<file path="config.mk">
export PLATFORM = ihp-sg13g2
export DESIGN_NAME = id_issue_stage
export DESIGN_NICKNAME = d
export VERILOG_FILES = /design/src/rtl/id_issue_stage.sv
export SDC_FILE = /design/constraint.sdc
export NUM_CORES = 1
export LEC_CHECK = 0
export ABC_AREA = 1
export BUFFER_PORTS_ARGS = -buffer_cell sg13g2_buf_2
export CORE_ASPECT_RATIO = 2
export CORE_MARGIN = 20
export CORE_UTILIZATION = 34
export CTS_CLUSTER_DIAMETER = 200
export DETAILED_ROUTE_END_ITERATION = 16
export HOLD_SLACK_MARGIN = 0.02
export SLEW_MARGIN = 40
export SYNTH_ARGS = -nofsm -noshare
export SYNTH_HDL_FRONTEND = slang
export SYNTH_SLANG_ARGS = --single-unit
</file>
<file path="constraint.sdc">
create_clock -name clk -period 1.7 [get_ports clk]
set_input_delay 0 -clock clk [delete_from_list [all_inputs] [get_ports clk]]
set_output_delay 0 -clock clk [all_outputs]
set_load 0.1 [all_outputs]
</file>
<file path="src/rtl/id_issue_stage.sv">
// Decode/issue stage: turns an RV32I OP, OP-IMM, LUI, AUIPC or BRANCH instruction
// into an ALU bundle (operands, control, destination) held in the ID/EX register.
module id_issue_stage #(
    parameter int          XLEN     = 32,
    parameter logic [31:0] RESET_PC = 32'h0000_0000
) (
    input  logic            clk,
    input  logic            rst_n,
    input  logic [31:0]     if_inst_i,
    input  logic [XLEN-1:0] if_pc_i,
    input  logic            if_valid_i,
    output logic            id_ready_o,
    input  logic            stall_i,
    input  logic            flush_i,
    output logic [4:0]      rs1_raddr_o,
    output logic [4:0]      rs2_raddr_o,
    input  logic [XLEN-1:0] rs1_rdata_i,
    input  logic [XLEN-1:0] rs2_rdata_i,
    input  logic            fwd_we_i,
    input  logic [4:0]      fwd_waddr_i,
    input  logic [XLEN-1:0] fwd_wdata_i,
    output logic [XLEN-1:0] id_ex_reg_op_a_o,
    output logic [XLEN-1:0] id_ex_reg_op_b_o,
    output logic [4:0]      id_ex_reg_ALUctrl_o,
    output logic [4:0]      id_ex_reg_reg_waddr_o,
    output logic            id_ex_reg_reg_we_o,
    output logic            id_ex_valid_o,
    output logic            illegal_inst_o
);

    typedef enum logic [4:0] {
        ALU_NO_OP = 5'd0,
        ALU_ADD   = 5'd1,
        ALU_SUB   = 5'd2,
        ALU_EQU   = 5'd3,
        ALU_NEQ   = 5'd4,
        ALU_SLT   = 5'd5,
        ALU_SGE   = 5'd6,
        ALU_SLTU  = 5'd7,
        ALU_SGEU  = 5'd8,
        ALU_XOR   = 5'd9,
        ALU_OR    = 5'd10,
        ALU_AND   = 5'd11,
        ALU_SLL   = 5'd12,
        ALU_SRL   = 5'd13,
        ALU_SRA   = 5'd14
    } alu_ctrl_e;

    localparam logic [6:0] OPC_OP     = 7'b0110011;
    localparam logic [6:0] OPC_OP_IMM = 7'b0010011;
    localparam logic [6:0] OPC_LUI    = 7'b0110111;
    localparam logic [6:0] OPC_AUIPC  = 7'b0010111;
    localparam logic [6:0] OPC_BRANCH = 7'b1100011;

    logic [6:0]      opcode;
    logic [2:0]      funct3;
    logic [6:0]      funct7;
    logic [4:0]      rd;
    logic [4:0]      rs1;
    logic [4:0]      rs2;
    logic [XLEN-1:0] imm_i;
    logic [XLEN-1:0] imm_u;
    logic [XLEN-1:0] shamt;
    logic [XLEN-1:0] rs1_val;
    logic [XLEN-1:0] rs2_val;
    alu_ctrl_e       dec_ctrl;
    logic [XLEN-1:0] dec_op_a;
    logic [XLEN-1:0] dec_op_b;
    logic            dec_we;
    logic            dec_illegal;
    logic            unused_reset_pc;

    assign unused_reset_pc = ^RESET_PC;

    assign opcode = if_inst_i[6:0];
    assign rd     = if_inst_i[11:7];
    assign funct3 = if_inst_i[14:12];
    assign rs1    = if_inst_i[19:15];
    assign rs2    = if_inst_i[24:20];
    assign funct7 = if_inst_i[31:25];

    assign imm_i = XLEN'(signed'(if_inst_i[31:20]));
    assign imm_u = XLEN'(signed'({if_inst_i[31:12], 12'h000}));
    assign shamt = XLEN'(if_inst_i[24:20]);

    assign rs1_raddr_o = rs1;
    assign rs2_raddr_o = rs2;
    assign id_ready_o  = !stall_i;

    // x0 reads as zero even if a writeback to x0 is in flight.
    assign rs1_val = (rs1 == 5'd0) ? '0 :
                     (fwd_we_i && fwd_waddr_i == rs1) ? fwd_wdata_i : rs1_rdata_i;
    assign rs2_val = (rs2 == 5'd0) ? '0 :
                     (fwd_we_i && fwd_waddr_i == rs2) ? fwd_wdata_i : rs2_rdata_i;

    function automatic alu_ctrl_e arith_ctrl(input logic [2:0] f3);
        alu_ctrl_e c;
        case (f3)
            3'd0: c = ALU_ADD;
            3'd1: c = ALU_SLL;
            3'd2: c = ALU_SLT;
            3'd3: c = ALU_SLTU;
            3'd4: c = ALU_XOR;
            3'd5: c = ALU_SRL;
            3'd6: c = ALU_OR;
            3'd7: c = ALU_AND;
        endcase
        return c;
    endfunction

    always_comb begin
        dec_ctrl    = ALU_NO_OP;
        dec_op_a    = '0;
        dec_op_b    = '0;
        dec_we      = 1'b0;
        dec_illegal = 1'b0;
        case (opcode)
            OPC_OP: begin
                dec_op_a = rs1_val;
                dec_op_b = rs2_val;
                dec_we   = 1'b1;
                if (funct7 == 7'h00)
                    dec_ctrl = arith_ctrl(funct3);
                else if (funct7 == 7'h20 && funct3 == 3'd0)
                    dec_ctrl = ALU_SUB;
                else if (funct7 == 7'h20 && funct3 == 3'd5)
                    dec_ctrl = ALU_SRA;
                else
                    dec_illegal = 1'b1;
            end
            OPC_OP_IMM: begin
                dec_op_a = rs1_val;
                dec_op_b = imm_i;
                dec_we   = 1'b1;
                dec_ctrl = arith_ctrl(funct3);
                // Shift-immediates reuse inst[31:25] as a sub-opcode.
                if (funct3 == 3'd1) begin
                    dec_op_b = shamt;
                    if (funct7 != 7'h00)
                        dec_illegal = 1'b1;
                end else if (funct3 == 3'd5) begin
                    dec_op_b = shamt;
                    if (funct7 == 7'h20)
                        dec_ctrl = ALU_SRA;
                    else if (funct7 != 7'h00)
                        dec_illegal = 1'b1;
                end
            end
            OPC_LUI: begin
                dec_op_b = imm_u;
                dec_ctrl = ALU_ADD;
                dec_we   = 1'b1;
            end
            OPC_AUIPC: begin
                dec_op_a = if_pc_i;
                dec_op_b = imm_u;
                dec_ctrl = ALU_ADD;
                dec_we   = 1'b1;
            end
            OPC_BRANCH: begin
                dec_op_a = rs1_val;
                dec_op_b = rs2_val;
                case (funct3)
                    3'd0:    dec_ctrl = ALU_EQU;
                    3'd1:    dec_ctrl = ALU_NEQ;
                    3'd4:    dec_ctrl = ALU_SLT;
                    3'd5:    dec_ctrl = ALU_SGE;
                    3'd6:    dec_ctrl = ALU_SLTU;
                    3'd7:    dec_ctrl = ALU_SGEU;
                    default: dec_illegal = 1'b1;
                endcase
            end
            default: dec_illegal = 1'b1;
        endcase
        if (dec_illegal) begin
            dec_ctrl = ALU_NO_OP;
            dec_op_a = '0;
            dec_op_b = '0;
            dec_we   = 1'b0;
        end
        if (rd == 5'd0)
            dec_we = 1'b0;
    end

    // Flush beats stall; a stall holds whatever was captured, operands included.
    always_ff @(posedge clk or negedge rst_n) begin
        if (!rst_n) begin
            id_ex_reg_op_a_o      <= '0;
            id_ex_reg_op_b_o      <= '0;
            id_ex_reg_ALUctrl_o   <= ALU_NO_OP;
            id_ex_reg_reg_waddr_o <= '0;
            id_ex_reg_reg_we_o    <= 1'b0;
            id_ex_valid_o         <= 1'b0;
            illegal_inst_o        <= 1'b0;
        end else if (flush_i || (!stall_i && !if_valid_i)) begin
            id_ex_reg_op_a_o      <= '0;
            id_ex_reg_op_b_o      <= '0;
            id_ex_reg_ALUctrl_o   <= ALU_NO_OP;
            id_ex_reg_reg_waddr_o <= '0;
            id_ex_reg_reg_we_o    <= 1'b0;
            id_ex_valid_o         <= 1'b0;
            illegal_inst_o        <= 1'b0;
        end else if (!stall_i) begin
            id_ex_reg_op_a_o      <= dec_op_a;
            id_ex_reg_op_b_o      <= dec_op_b;
            id_ex_reg_ALUctrl_o   <= dec_ctrl;
            id_ex_reg_reg_waddr_o <= rd;
            id_ex_reg_reg_we_o    <= dec_we;
            id_ex_valid_o         <= 1'b1;
            illegal_inst_o        <= dec_illegal;
        end
    end

endmodule

</file>
# Yosys cells after proc, flatten, opt, wreduce, memory -nomap -nowiden
# Memories as Yosys holds them, arrays and structs flattened.
# Cells that the tools add are included.
# word_totals
regBits	77
romBits	64
input_bits	171
memories	2
# classes
n_eq_ne	14
n_mux	45
reduce_logical	19
# memory_table
name	words	word_bits	rd	rd_ports_with_merged_regs	wr	line_no	rtl
(name not given)	8	4	1	0	0	98	case (f3)
(name not given)	8	4	1	0	0	98	
# op_table
cell	n
$mux W32	12
$pmux W32 S3	1
$pmux W32 S2	1
$mux W5	9
$pmux W4 S6	1
$eq A7 B6 Y1 const B	3
$pmux W5 S4	1
$mux W1	17
$logic_not A5 Y1	3
$eq A7 B5 Y1 const B	2
$eq A3 B3 Y1 const B	4
$eq A5 B5 Y1	2
$mux W4	2
$eq A7 B7 Y1 const B	1
$logic_not A7 Y1	1
$reduce_bool A7 Y1	1
$reduce_or A6 Y1	1
$logic_and A1 B1 Y1	5
$pmux W1 S4	1
$reduce_or A2 Y1	2
$reduce_or A4 Y1	1
$eq A3 B1 Y1 const B	1
$logic_not A3 Y1	1
$reduce_or A3 Y1	1
3 further kinds	4

# Logic depth before layout (Yosys ltp)
# Gate-level depths: netlist (run 1).
# logic_depth
depth_word	10
ltp_mapped	15
mapped_depth_nobuf	12

# Worst setup path before layout (run 1)
# Ideal clock, no wire load.
# synth_timing
path_type	in2reg
startpoint	input stall_i
endpoint	register id_ex_reg_reg_we_o
arrival_ns	0.998
required_time_ns	1.581
path_slack_ns	0.582
stages	10
n_path_buf	3
cell_sequence	inv_1 > nor2_1 > inv_1 > nand2_2 > nor2_2 > buf_8 > buf_16 > buf_16 > nand2_2 > nand2_1
# synth_via
elab_chain_cells	4
# synth_lines
item	line_no	rtl
start, declared	13	input logic stall_i,
$logic_not A1 Y1	n/a	
$logic_and A1 B1 Y1	195	end else if (flush_i || (!stall_i && !if_valid_i)) begin
$logic_or A1 B1 Y1	195	
$ne A2 B1 Y1 (no line) or $mux W1 (tied branches)	n/a	
end signal, assigned	208	id_ex_reg_reg_we_o <= dec_we;
end, declared	26	output logic id_ex_reg_reg_we_o,
# Several ways; a longest one is shown, not always the timed one.
# A chain may end at the register's enable or synchronous reset.

# Final worst setup path (run 1)
# layout_timing
startpoint	input if_inst_i[20]
endpoint	register id_ex_reg_op_b_o[4]
# layout_via
elab_chain_cells	8
# layout_lines
item	line_no	rtl
start, declared	9	input logic [31:0] if_inst_i,
$eq A5 B5 Y1	94	(fwd_we_i && fwd_waddr_i == rs2) ? fwd_wdata_i : rs2_rdata_i;
$logic_and A1 B1 Y1	94	
$mux W32	94	
$mux W32 *	93	assign rs2_val = (rs2 == 5'd0) ? '0 :
$pmux W32 S3 *	117	case (opcode)
$mux W32 *	175	if (dec_illegal) begin
$mux W32 *	203	end else if (!stall_i) begin
$mux W32 *	195	
end signal, assigned	205	id_ex_reg_op_b_o <= dec_op_b;
end, declared	23	output logic [XLEN-1:0] id_ex_reg_op_b_o,
# Every way passes the cells marked *; elsewhere a longest branch is shown, timed or not. The select of a mux whose other input is x is not followed.

==> flow_summary.json, run 1 <==
{
  "period_needed_ns": 1.59,
  "skew_ns": 0,
  "stdcell_area_sq_um": 14800,
  "worstPathRequired_ns": 1.89,
  "ys_top_cells_by_area": "dfrbpq_1 36%, nand2_1 29%, nand3_1 6.3%",
  "netlist_instances": 860,
  "ys_seq_area_share_pct": 35.7,
  "grt_pass1_vias": 6663,
  "min_path_type": "input pin to flip-flop",
  "post_dp_cell_area_sq_um": 12700,
  "path_class": "input pin to flip-flop",
  "drv_fanout": 1,
  "worstSkewPairLatency_ns": 0.30,
  "grt_start_max_net_pins": 17,
  "timing.fmax_ghz": 0.627,
  "io_buffers": 257,
  "syn_area_per_cell_sq_um": 12.1,
  "synth_warnings": 1,
  "vias_per_cell": 5.34,
  "run_status": "finished, violations left",
  "p_per_area_nw_per_um2": 348,
  "worstMarginPinSlew_ns": 0.260,
  "die_h_microns": 288,
  "avgRoutedWirePerCell_microns": 27.8,
  "violations": "fanout limit",
  "setup_ws_ns": 0.105,
  "cts_buffers": 17,
  "netlist.area_leader.share_pct": 35.7,
  "dieArea_sq_um": 47200,
  "grtUsageTotal_pct": 9.85,
  "grt_first_pass_wirelength_mm": 49.6,
  "floorplan.initialDensity_pct": 35.0,
  "root_buffer": "buf_8",
  "globalplace.congestion": 0.583,
  "ant_nets": 0,
  "r2r_end": "id_ex_reg_reg_waddr_o[4]$_DFFE_PN0P_",
  "cap_viol_max_count": 0,
  "postLayoutCoreUtil_pct": 49.7,
  "drive_gt1_share_pct": 28.4,
  "drc": 0,
  "antenna_cells": 0,
  "crit_path_end_kind": "flip-flop",
  "yosys-top-cells-count": "423 x nand2_1, 76 x dfrbpq_1, 73 x nand3_1",
  "worstReg2RegStart": "id_ex_reg_reg_waddr_o[4]$_DFFE_PN0P_",
  "die_width_microns": 164,
  "ys_ff_latch": 76,
  "rsz0062_at_grt": "false",
  "finalMaxSlewViolations": 0,
  "cts.sinks": 76,
  "holdPathStages": 5,
  "yosys.area.top_type": "dfrbpq_1",
  "routed_wl_mm": 34.8,
  "drt_iter0_drc": 370,
  "worstPathArrival_ns": 1.78,
  "ys.flop_type": "dfrbpq_1",
  "dp_worst_setup_slack_ns": 0.295,
  "cellLeakagePower_nw": 1030,
  "antenna_found_initial": 0,
  "netlist_area_sq_um": 10400,
  "max_slew_margin_pct": 89.6,
  "ir_worst_vdd_uv": 11000,
  "fin_tns_setup_ns": 0,
  "fin_nets": 1419,
  "area_growth_pct": 42.1,
  "cts_tree": "done",
  "r2r_cells": 3,
  "first_pass_iters": 4,
  "cts.htree.levels": 4,
  "fin_total_pwr_mw": 5.16,
  "fin_crit_sh_pct": 93.8,
  "path_clk_slew_ns": 0.03,
  "finalHoldViolations": 0,
  "overflow": 0,
  "num_rows": 64,
  "dr_total_vias": 6681,
  "core_sq_um": 29800,
  "hold_path_end": "id_ex_reg_op_b_o[30]$_DFFE_PN0P_",
  "ys_types": 28,
  "path_max_fanout": 8,
  "start_kind": "input pin",
  "ios": 259,
  "cts_buffer_depth": 2,
  "syn-num-nets": 1031,
  "hpwl_mm": 28.9,
  "synth_most_common_cell": "nand2_1",
  "hp-start": "if_inst_i[30]",
  "ff2ff_setup_slack_ns": 0.89,
  "tap_cells": 0,
  "setup_viol": 0
}
## area by class of cell
| cell class | instances | area, sq um |
|---|---|---|
| Fill cell | 1864 | 15000 |
| Inverter | 36 | 220 |
| Multi-Input combinational cell | 686 | 5710 |
| Clock inverter | 4 | 21.8 |
| Sequential cell | 76 | 3720 |
| Tie cell | 1 | 7.26 |
| Timing Repair Buffer | 430 | 4410 |
| Clock buffer | 17 | 749 |
## worst max-delay path, cell delays in order
cell	delay (ns)
dlygate4sd3_1	0.34
buf_2	0.12
inv_1	0.06
nand2_1	0.04
nand3_1	0.09
nor2_2	0.15
nand2_2	0.15
buf_1	0.17
nand2b_1	0.06
nand3_1	0.08
nand2_1	0.05
dlygate4sd3_1	0.37
nand2_1	0.06
nand2_1	0.04
## what timing repair did
item / CTS / global route
endpoints found under the hold margin: 57 / 1
hold buffers: 75 / 1
resized for setup: 0 / 7
setup buffers: 0 / 8
endpoints found under the setup margin: 0 / 16
## sequential cells by signal (all words and copies together) (netlist names)
name,flops
id_ex_reg_op_b_o,32
id_ex_reg_reg_we_o,1
id_ex_valid_o,1
id_ex_reg_ALUctrl_o,4
id_ex_reg_reg_waddr_o,5
id_ex_reg_op_a_o,32
illegal_inst_o,1
## cell usage in the layout, fill, tap and decap left out, types with 16 or more instances in the layout
master	synthesis	routed
buf_1	21	77
nand2b_1	36	36
inv_1	29	33
nor2_1	17	16
nand3_1	73	73
nand2_2	38	38
buf_2	21	268
nand2_1	423	423
a21oi_1	25	25
dfrbpq_1	76	76
buf_16	3	16
nand3b_1	34	34
dlygate4sd3_1	0	76
## where the power goes
group / total, mW / switching (mW) / internal, mW
Clock: 2.05 / 0.637 / 1.42
Sequential: 2.44 / 0.00353 / 2.43
Combinational: 0.670 / 0.367 / 0.303
## per-stage QoR
| step | instances | hold WS (ns) |
|---|---|---|
| 2_1_floorplan | 860 | 0.0970 |
| 3_3_place_gp | 1145 | 0.186 |
| 3_5_place_dp | 1145 | 0.195 |
| 4_1_cts | 1241 | 0.0201 |
| 5_1_grt | 1250 | 0.0328 |
| 6_report | 1250 | 0.0374 |
## cells by family (layout without fill, tap and decap cells)
logic type | Yosys count | after routing | synth area share (%)
XOR/XNOR | 7 | 7 | 0.973
AND/OR/NAND/NOR | 644 | 644 | 50.6
buffers and inverters | 97 | 487 | 9.61
flip-flops | 76 | 76 | 35.7
AO/OA/AOI/OAI | 35 | 35 | 3.08
other | 1 | 1 | 0.0695
## worst max path at each step
stage          slack, ns     startpoint                                to  cells after the start
2_1_floorplan       0.58        stall_i    id_ex_reg_reg_we_o$_DFFE_PN0P_                     10
3_3_place_gp        0.32  if_inst_i[16]   id_ex_reg_op_a_o[6]$_DFFE_PN0P_                     12
3_5_place_dp        0.30   if_inst_i[3]  id_ex_reg_op_a_o[18]$_DFFE_PN0P_                     14
4_1_cts             0.02  if_inst_i[17]   id_ex_reg_op_a_o[2]$_DFFE_PN0P_                     12
5_1_grt            0.005  if_inst_i[20]   id_ex_reg_op_b_o[0]$_DFFE_PN0P_                     14
6_report            0.11  if_inst_i[20]   id_ex_reg_op_b_o[4]$_DFFE_PN0P_                     14
## per-layer routing
layer,wire (microns),part of all wire [%],global-route usage (%)
Metal5,0,0,0
Metal4,1420,4.1,0.278
Metal3,15400,44,15.1
Metal2,18000,52,25.2
No activity file was read; power rests on OpenSTA's default activity.
==> inputs of run 2 (changes only) <==
--- a/config.mk
+++ b/config.mk
@@ -5,7 +5,6 @@
 export SDC_FILE = /design/constraint.sdc
 export NUM_CORES = 1
 export LEC_CHECK = 0
-export ABC_AREA = 1
 export BUFFER_PORTS_ARGS = -buffer_cell sg13g2_buf_2
 export CORE_ASPECT_RATIO = 2
 export CORE_MARGIN = 20
==> run 2 against run 1 <==
Compared with the run above: the flow still finishes with violations (fanout limit); power increased by 0.95%; clock-buffer cell count unchanged; global-route usage is 1.1 points higher; via count rose by 11%; sequential power about the same; wire length increased by 10%; combinational power up 7.5%; die area shrank 1.9%; hold slack is essentially flat; synthesized area decreased by 2.4%; sequential share of layout area fell by 1.6 points; design area up 6.6%; critical path type unchanged; critical endpoint is now id_ex_reg_op_a_o[10]$_DFFE_PN0P_; largest power group unchanged.
==> flow_summary.json, run 2 <==
{
  "fin_tns_setup_ns": 0,
  "die_h_microns": 285,
  "timing.fmax_ghz": 0.608,
  "synth_warnings": 1,
  "multi_input_area_sq_um": 5410,
  "netlist.area_leader.share_pct": 36.5,
  "stdcell_area_sq_um": 15800,
  "r2r_end": "id_ex_reg_op_b_o[1]$_DFFE_PN0P_",
  "worstReg2RegStart": "id_ex_reg_op_b_o[1]$_DFFE_PN0P_",
  "floorplan.initialDensity_pct": 34.6,
  "globalplace.congestion": 0.587,
  "ant_nets": 0,
  "ys.flop_type": "dfrbpq_1",
  "startpoint": "if_inst_i[28]",
  "period_needed_ns": 1.65,
  "yosys-top-cells-count": "93 x nand2_1, 88 x a22oi_1, 76 x dfrbpq_1",
  "rsz0062_at_grt": "false",
  "p_per_area_nw_per_um2": 329,
  "r2r_cells": 4,
  "worstPathRequired_ns": 1.88,
  "start_kind": "input pin",
  "max_slew_margin_pct": 83.8,
  "cts.sinks": 76,
  "worstMarginPinSlew_ns": 0.407,
  "syn-num-nets": 885,
  "synth_most_common_cell": "nand2_1",
  "crit_path_end": "id_ex_reg_op_a_o[10]$_DFFE_PN0P_",
  "layout_common_cells": "269 x buf_2, 144 x dlygate4sd3_1, 113 x buf_1",
  "power_switching_mw": 1.05,
  "cts_buffers": 17,
  "post_dp_cell_area_sq_um": 12700,
  "skew_ns": 0,
  "first_pass_iters": 5,
  "fin_crit_sh_pct": 96.8,
  "cts.htree.levels": 4,
  "ys_top_cells_by_area": "dfrbpq_1 37%, a221oi_1 9.4%, a22oi_1 9.4%",
  "crit_slowest_cell": "dlygate4sd3_1",
  "cts_tree": "done",
  "ys_types": 32,
  "finalMaxSlewViolations": 0,
  "dr_total_vias": 7387,
  "slowest_delay_ns": 0.39,
  "min_path_type": "input pin to flip-flop",
  "grt_pass1_vias": 7398,
  "path_clk_slew_ns": 0.03,
  "cellLeakagePower_nw": 970,
  "path_cells": "dlygate4sd3_1 -> buf_2 -> nor3_2 -> a221oi_1 -> or4_1 -> buf_1 -> buf_2 -> a22oi_1 -> dlygate4sd3_1",
  "finalHoldViolations": 0,
  "netlist_area_sq_um": 10200,
  "vias_per_cell": 6.27,
  "ys_seq_area_share_pct": 36.5,
  "num_rows": 64,
  "routed_wl_mm": 38.4,
  "io_buffers": 257,
  "antenna_found_initial": 0,
  "drv_fanout": 1,
  "grt_first_pass_wirelength_mm": 54.8,
  "drive_gt1_share_pct": 25.4,
  "switching_share_pct": 20.2,
  "grt_start_max_net_pins": 17,
  "path_class": "input pin to flip-flop",
  "worstSkewPairLatency_ns": 0.30,
  "tap_cells": 0,
  "die_width_microns": 162,
  "antenna_cells": 0,
  "worstPathArrival_ns": 1.82,
  "seqCellArea_sq_um": 3720,
  "cap_viol_max_count": 0,
  "mostFrequentLayoutCell": "buf_2",
  "setup_viol": 0,
  "yosys.area.top_type": "dfrbpq_1",
  "ios": 259,
  "drt_iter0_drc": 465,
  "area_growth_pct": 55.2,
  "cts_buffer_depth": 2,
  "violations": "fanout limit",
  "syn_area_per_cell_sq_um": 14.3,
  "clockPowerShare_pct": 39.5,
  "ys_ff_latch": 76,
  "fin_nets": 1348,
  "dieArea_sq_um": 46300,
  "overflow": 0,
  "netlist_instances": 714,
  "drc": 0,
  "combinationalPowerShare_pct": 13.8,
  "hpwl_mm": 30.8,
  "reg.largest.list": "id_ex_reg_op_a_o (32), id_ex_reg_op_b_o (32), id_ex_reg_reg_waddr_o (5)",
  "p_int_mw": 4.16,
  "crit_path_end_kind": "flip-flop",
  "run_status": "finished, violations left",
  "path_max_fanout": 8,
  "fillers": 1714,
  "root_buffer": "buf_8",
  "ff2ff_setup_slack_ns": 0.62,
  "ir_worst_vdd_uv": 10800,
  "pwr-share-seq_pct": 46.6,
  "avgRoutedWirePerCell_microns": 32.6,
  "grtUsageTotal_pct": 10.9,
  "core_sq_um": 29500
}
run 2: changes by cell type after synthesis, moves of 26 or more:
cell,delta
buf_1,+30
o21ai_1,+65
nand2b_1,-30
nand3_1,-49
nand3b_1,-31
nand2_2,-38
nand2_1,-330
a21o_1,+47
a221oi_1,+66
a22oi_1,+88
and2_1,+26
run 2: worst min path at each step:
stage	start	to	cells after the start
floorplan	rst_n	id_ex_reg_ALUctrl_o[0]$_DFFE_PN0P_	0
global placement	rs2_rdata_i[0]	id_ex_reg_op_b_o[0]$_DFFE_PN0P_	3
detailed placement	rs2_rdata_i[0]	id_ex_reg_op_b_o[0]$_DFFE_PN0P_	3
CTS	fwd_wdata_i[29]	id_ex_reg_op_b_o[29]$_DFFE_PN0P_	4
global route	fwd_wdata_i[29]	id_ex_reg_op_b_o[29]$_DFFE_PN0P_	4
finish	fwd_wdata_i[27]	id_ex_reg_op_b_o[27]$_DFFE_PN0P_	4
run 2: power by group through the flow:
stage	clock [mW]	combinational, mW	sequential, mW
2_1_floorplan	0	0.260	2.48
3_3_place_gp	0	0.579	2.45
3_5_place_dp	0	0.582	2.45
4_1_cts	2.09	0.707	2.43
5_1_grt	2.15	0.771	2.43
6_report	2.06	0.720	2.43
run 2: logic make-up after synthesis:
kind of cell / synth area share, %
AO/OA/AOI/OAI: 32.2
AND/OR/NAND/NOR: 19.0
buffers and inverters: 10.5
flip-flops: 36.5
XOR/XNOR: 1.57
multiplexers: 0.178
other: 0.0712
run 2: layout make-up:
type                    count  share of cell area (%)
tie cells                   1                  0.0459
inverters                  31                    1.07
clock inverters             4                   0.138
repair buffers            533                    36.3
clock buffers              17                    4.74
multi-input cells         517                    34.2
flip-flops and latches     76                    23.5
run 2: metal layers:
metal   wire [microns]  global-route usage [%]
Metal4            1930                   0.362
Metal3           17500                    17.1
Metal2           19000                    27.5
Metal5               0                       0
run 2: worst max-delay path: cells and delay by family:
| kind | cells | cell delay, ns |
|---|---|---|
| AOI/OAI and AO/OA | 2 | 0.22 |
| and+or+nand+nor | 2 | 0.39 |
| buffers and inverters | 5 | 1.21 |
run 2: repair_timing:
action | CTS | global route
hold buffers | 144 | 0
endpoints found under the setup margin | 0 | 13
setup buffers | 0 | 3
hold endpoints to repair | 74 | 0
resized for setup | 0 | 9
run 2: per-stage QoR:
step	total power, mW	std cells	util, %	hold WS, ns	worst slack [ns]
2_1_floorplan	2.74	714	-	0.0970	0.644
3_3_place_gp	3.03	1011	42.9	0.182	0.217
3_5_place_dp	3.03	1011	42.9	0.185	0.219
4_1_cts	5.22	1176	53.5	0.0202	0.0329
5_1_grt	5.35	1179	53.6	0.0256	0.00209
6_report	5.21	1179	53.6	0.0372	0.0547
==> inputs of run 3 (changes only) <==
--- a/config.mk
+++ b/config.mk
@@ -7,7 +7,6 @@
 export LEC_CHECK = 0
 export BUFFER_PORTS_ARGS = -buffer_cell sg13g2_buf_2
 export CORE_ASPECT_RATIO = 2
-export CORE_MARGIN = 20
 export CORE_UTILIZATION = 34
 export CTS_CLUSTER_DIAMETER = 200
 export DETAILED_ROUTE_END_ITERATION = 16
==> run 3 against run 2 <==
Compared with the run above: the flow still finishes with violations (fanout limit); non-clock buffer count is 13 lower; sequential share of layout area is 0.24 points higher; hold slack worse by 0.0013 ns; worst setup slack worse by 0.0076 ns; clock skew stayed put; wire length is 1.6% higher.
==> flow_summary.json, run 3 (synthesis results as in run 2) <==
{
  "grt_first_pass_wirelength_mm": 56.5,
  "busiest_layer": "Metal2",
  "min_path_type": "input pin to flip-flop",
  "num_rows": 64,
  "placed_cells": 1003,
  "crit_path_end_kind": "flip-flop",
  "worstPathRequired_ns": 1.88,
  "globalplace.congestion": 0.581,
  "mostFrequentLayoutCell": "buf_2",
  "finalHoldViolations": 0,
  "grt_start_max_net_pins": 17,
  "skew_ns": 0,
  "fin_total_pwr_mw": 5.20,
  "p_per_area_nw_per_um2": 332,
  "core_sq_um": 29500,
  "hpwl_mm": 31.1,
  "overflow": 0,
  "io_buffers": 257,
  "worstSkewPairLatency_ns": 0.30,
  "gr-usage-metal4_pct": 1.41,
  "violations": "fanout limit",
  "drt_iter0_drc": 570,
  "period_needed_ns": 1.65,
  "timing.fmax_ghz": 0.605,
  "routed_wl_mm": 39.0,
  "ff2ff_setup_slack_ns": 0.63,
  "cts_buffers": 17,
  "drive_gt1_share_pct": 26.2,
  "ir_worst_vdd_uv": 8320,
  "clockPowerShare_pct": 39.5,
  "grtUsageTotal_pct": 11.7,
  "fin_cells": 1166,
  "drc": 0,
  "drv_fanout": 1,
  "die_width_microns": 157,
  "use_metal3_pct": 18.0,
  "cap_viol_max_count": 0,
  "finalMaxSlewViolations": 0,
  "run_status": "finished, violations left",
  "root_buffer": "buf_8",
  "tap_cells": 0,
  "vias_per_cell": 6.47,
  "layout_common_cells": "276 x buf_2, 138 x dlygate4sd3_1, 103 x buf_1",
  "cts.sinks": 76,
  "cts_tree": "done",
  "die_h_microns": 280,
  "worstMarginPinSlew_ns": 0.409,
  "dp_worst_setup_slack_ns": 0.193,
  "worstPathArrival_ns": 1.83,
  "floorplan.initialDensity_pct": 34.6,
  "fin_tns_setup_ns": 0,
  "reg.largest.list": "id_ex_reg_op_a_o (32), id_ex_reg_op_b_o (32), id_ex_reg_reg_waddr_o (5)",
  "start_kind": "input pin",
  "hold_ws_ns": 0.0359,
  "area_growth_pct": 53.6,
  "power_switching_mw": 1.05,
  "cellLeakagePower_nw": 980,
  "p_int_mw": 4.15,
  "ios": 259,
  "dr_total_vias": 7549,
  "pwr-share-seq_pct": 46.7,
  "fin_nets": 1335,
  "setup_ws_ns": 0.0471,
  "cts_buffer_depth": 2,
  "max_slew_margin_pct": 83.7,
  "metal2_usage_pct": 28.4,
  "path_class": "input pin to flip-flop",
  "avgRoutedWirePerCell_microns": 33.4,
  "setup_viol": 0,
  "antenna_found_initial": 0,
  "grt_pass1_vias": 7584,
  "cts.htree.levels": 4,
  "path_max_fanout": 7,
  "antenna_cells": 0,
  "path_clk_slew_ns": 0.03,
  "fin_crit_sh_pct": 97.2,
  "ant_nets": 0,
  "first_pass_iters": 4,
  "dieArea_sq_um": 44100,
  "switching_share_pct": 20.2,
  "combinationalPowerShare_pct": 13.7
}
-- run 3: power groups by stage --
stage / logic [mW] / registers (mW) / clock network [mW]
after floorplan: 0.260 / 2.48 / 0
after global placement: 0.576 / 2.45 / 0
final: 0.714 / 2.43 / 2.05
after detailed placement: 0.578 / 2.45 / 0
after global routing: 0.766 / 2.43 / 2.15
after CTS: 0.699 / 2.43 / 2.08
-- run 3: repair_timing --
item | in CTS | in global routing
endpoints found under the hold margin | 77 | 0
hold buffers | 138 | 0
endpoints found under the setup margin | 0 | 39
resized for setup | 0 | 17
setup buffers | 0 | 4
-- run 3: per-layer routing --
| layer | wire [microns] | up-vias |
|---|---|---|
| Metal1 | - | 3619 |
| Metal2 | 18700 | 3578 |
| Metal3 | 17400 | 352 |
| Metal4 | 2870 | 0 |
| Metal5 | 0 | - |
-- run 3: worst paths after layout --
| kind | start | to | cells past startpoint |
|---|---|---|---|
| min in group asynchronous | rst_n | id_ex_reg_op_b_o[3]$_DFFE_PN0P_ | 2 |
| min reg2reg | id_ex_reg_op_a_o[14]$_DFFE_PN0P_ | id_ex_reg_op_a_o[14]$_DFFE_PN0P_ | 2 |
| max in group asynchronous | rst_n | id_ex_reg_ALUctrl_o[3]$_DFFE_PN0P_ | 4 |
| max reg2reg | id_ex_reg_op_a_o[11]$_DFFE_PN0P_ | id_ex_reg_op_a_o[11]$_DFFE_PN0P_ | 4 |
| min | fwd_wdata_i[13] | id_ex_reg_op_b_o[13]$_DFFE_PN0P_ | 4 |
| max | if_inst_i[24] | id_ex_reg_op_b_o[7]$_DFFE_PN0P_ | 10 |
-- run 3: stage by stage --
stage	cell area, sq um	util (%)
after detailed placement	12500	42.5
after CTS	15600	52.8
final	15700	53.1
after global placement	12500	42.5
after floorplan	10200	-
after global routing	15700	53.1
-- run 3: critical path, cell delays in order --
cell	delay, ns
dlygate4sd3_1	0.35
buf_2	0.12
xnor2_1	0.11
nand4_1	0.18
buf_2	0.16
buf_1	0.15
o21ai_1	0.12
a21o_1	0.15
a22oi_1	0.08
dlygate4sd3_1	0.41
-- run 3: area by class of cell --
cell class | instances | area, sq um
Sequential cell | 76 | 3720
Clock buffer | 17 | 749
Clock inverter | 4 | 21.8
Fill cell | 1704 | 13800
Multi-Input combinational cell | 517 | 5430
Inverter | 31 | 169
Timing Repair Buffer | 520 | 5560
Tie cell | 1 | 7.26
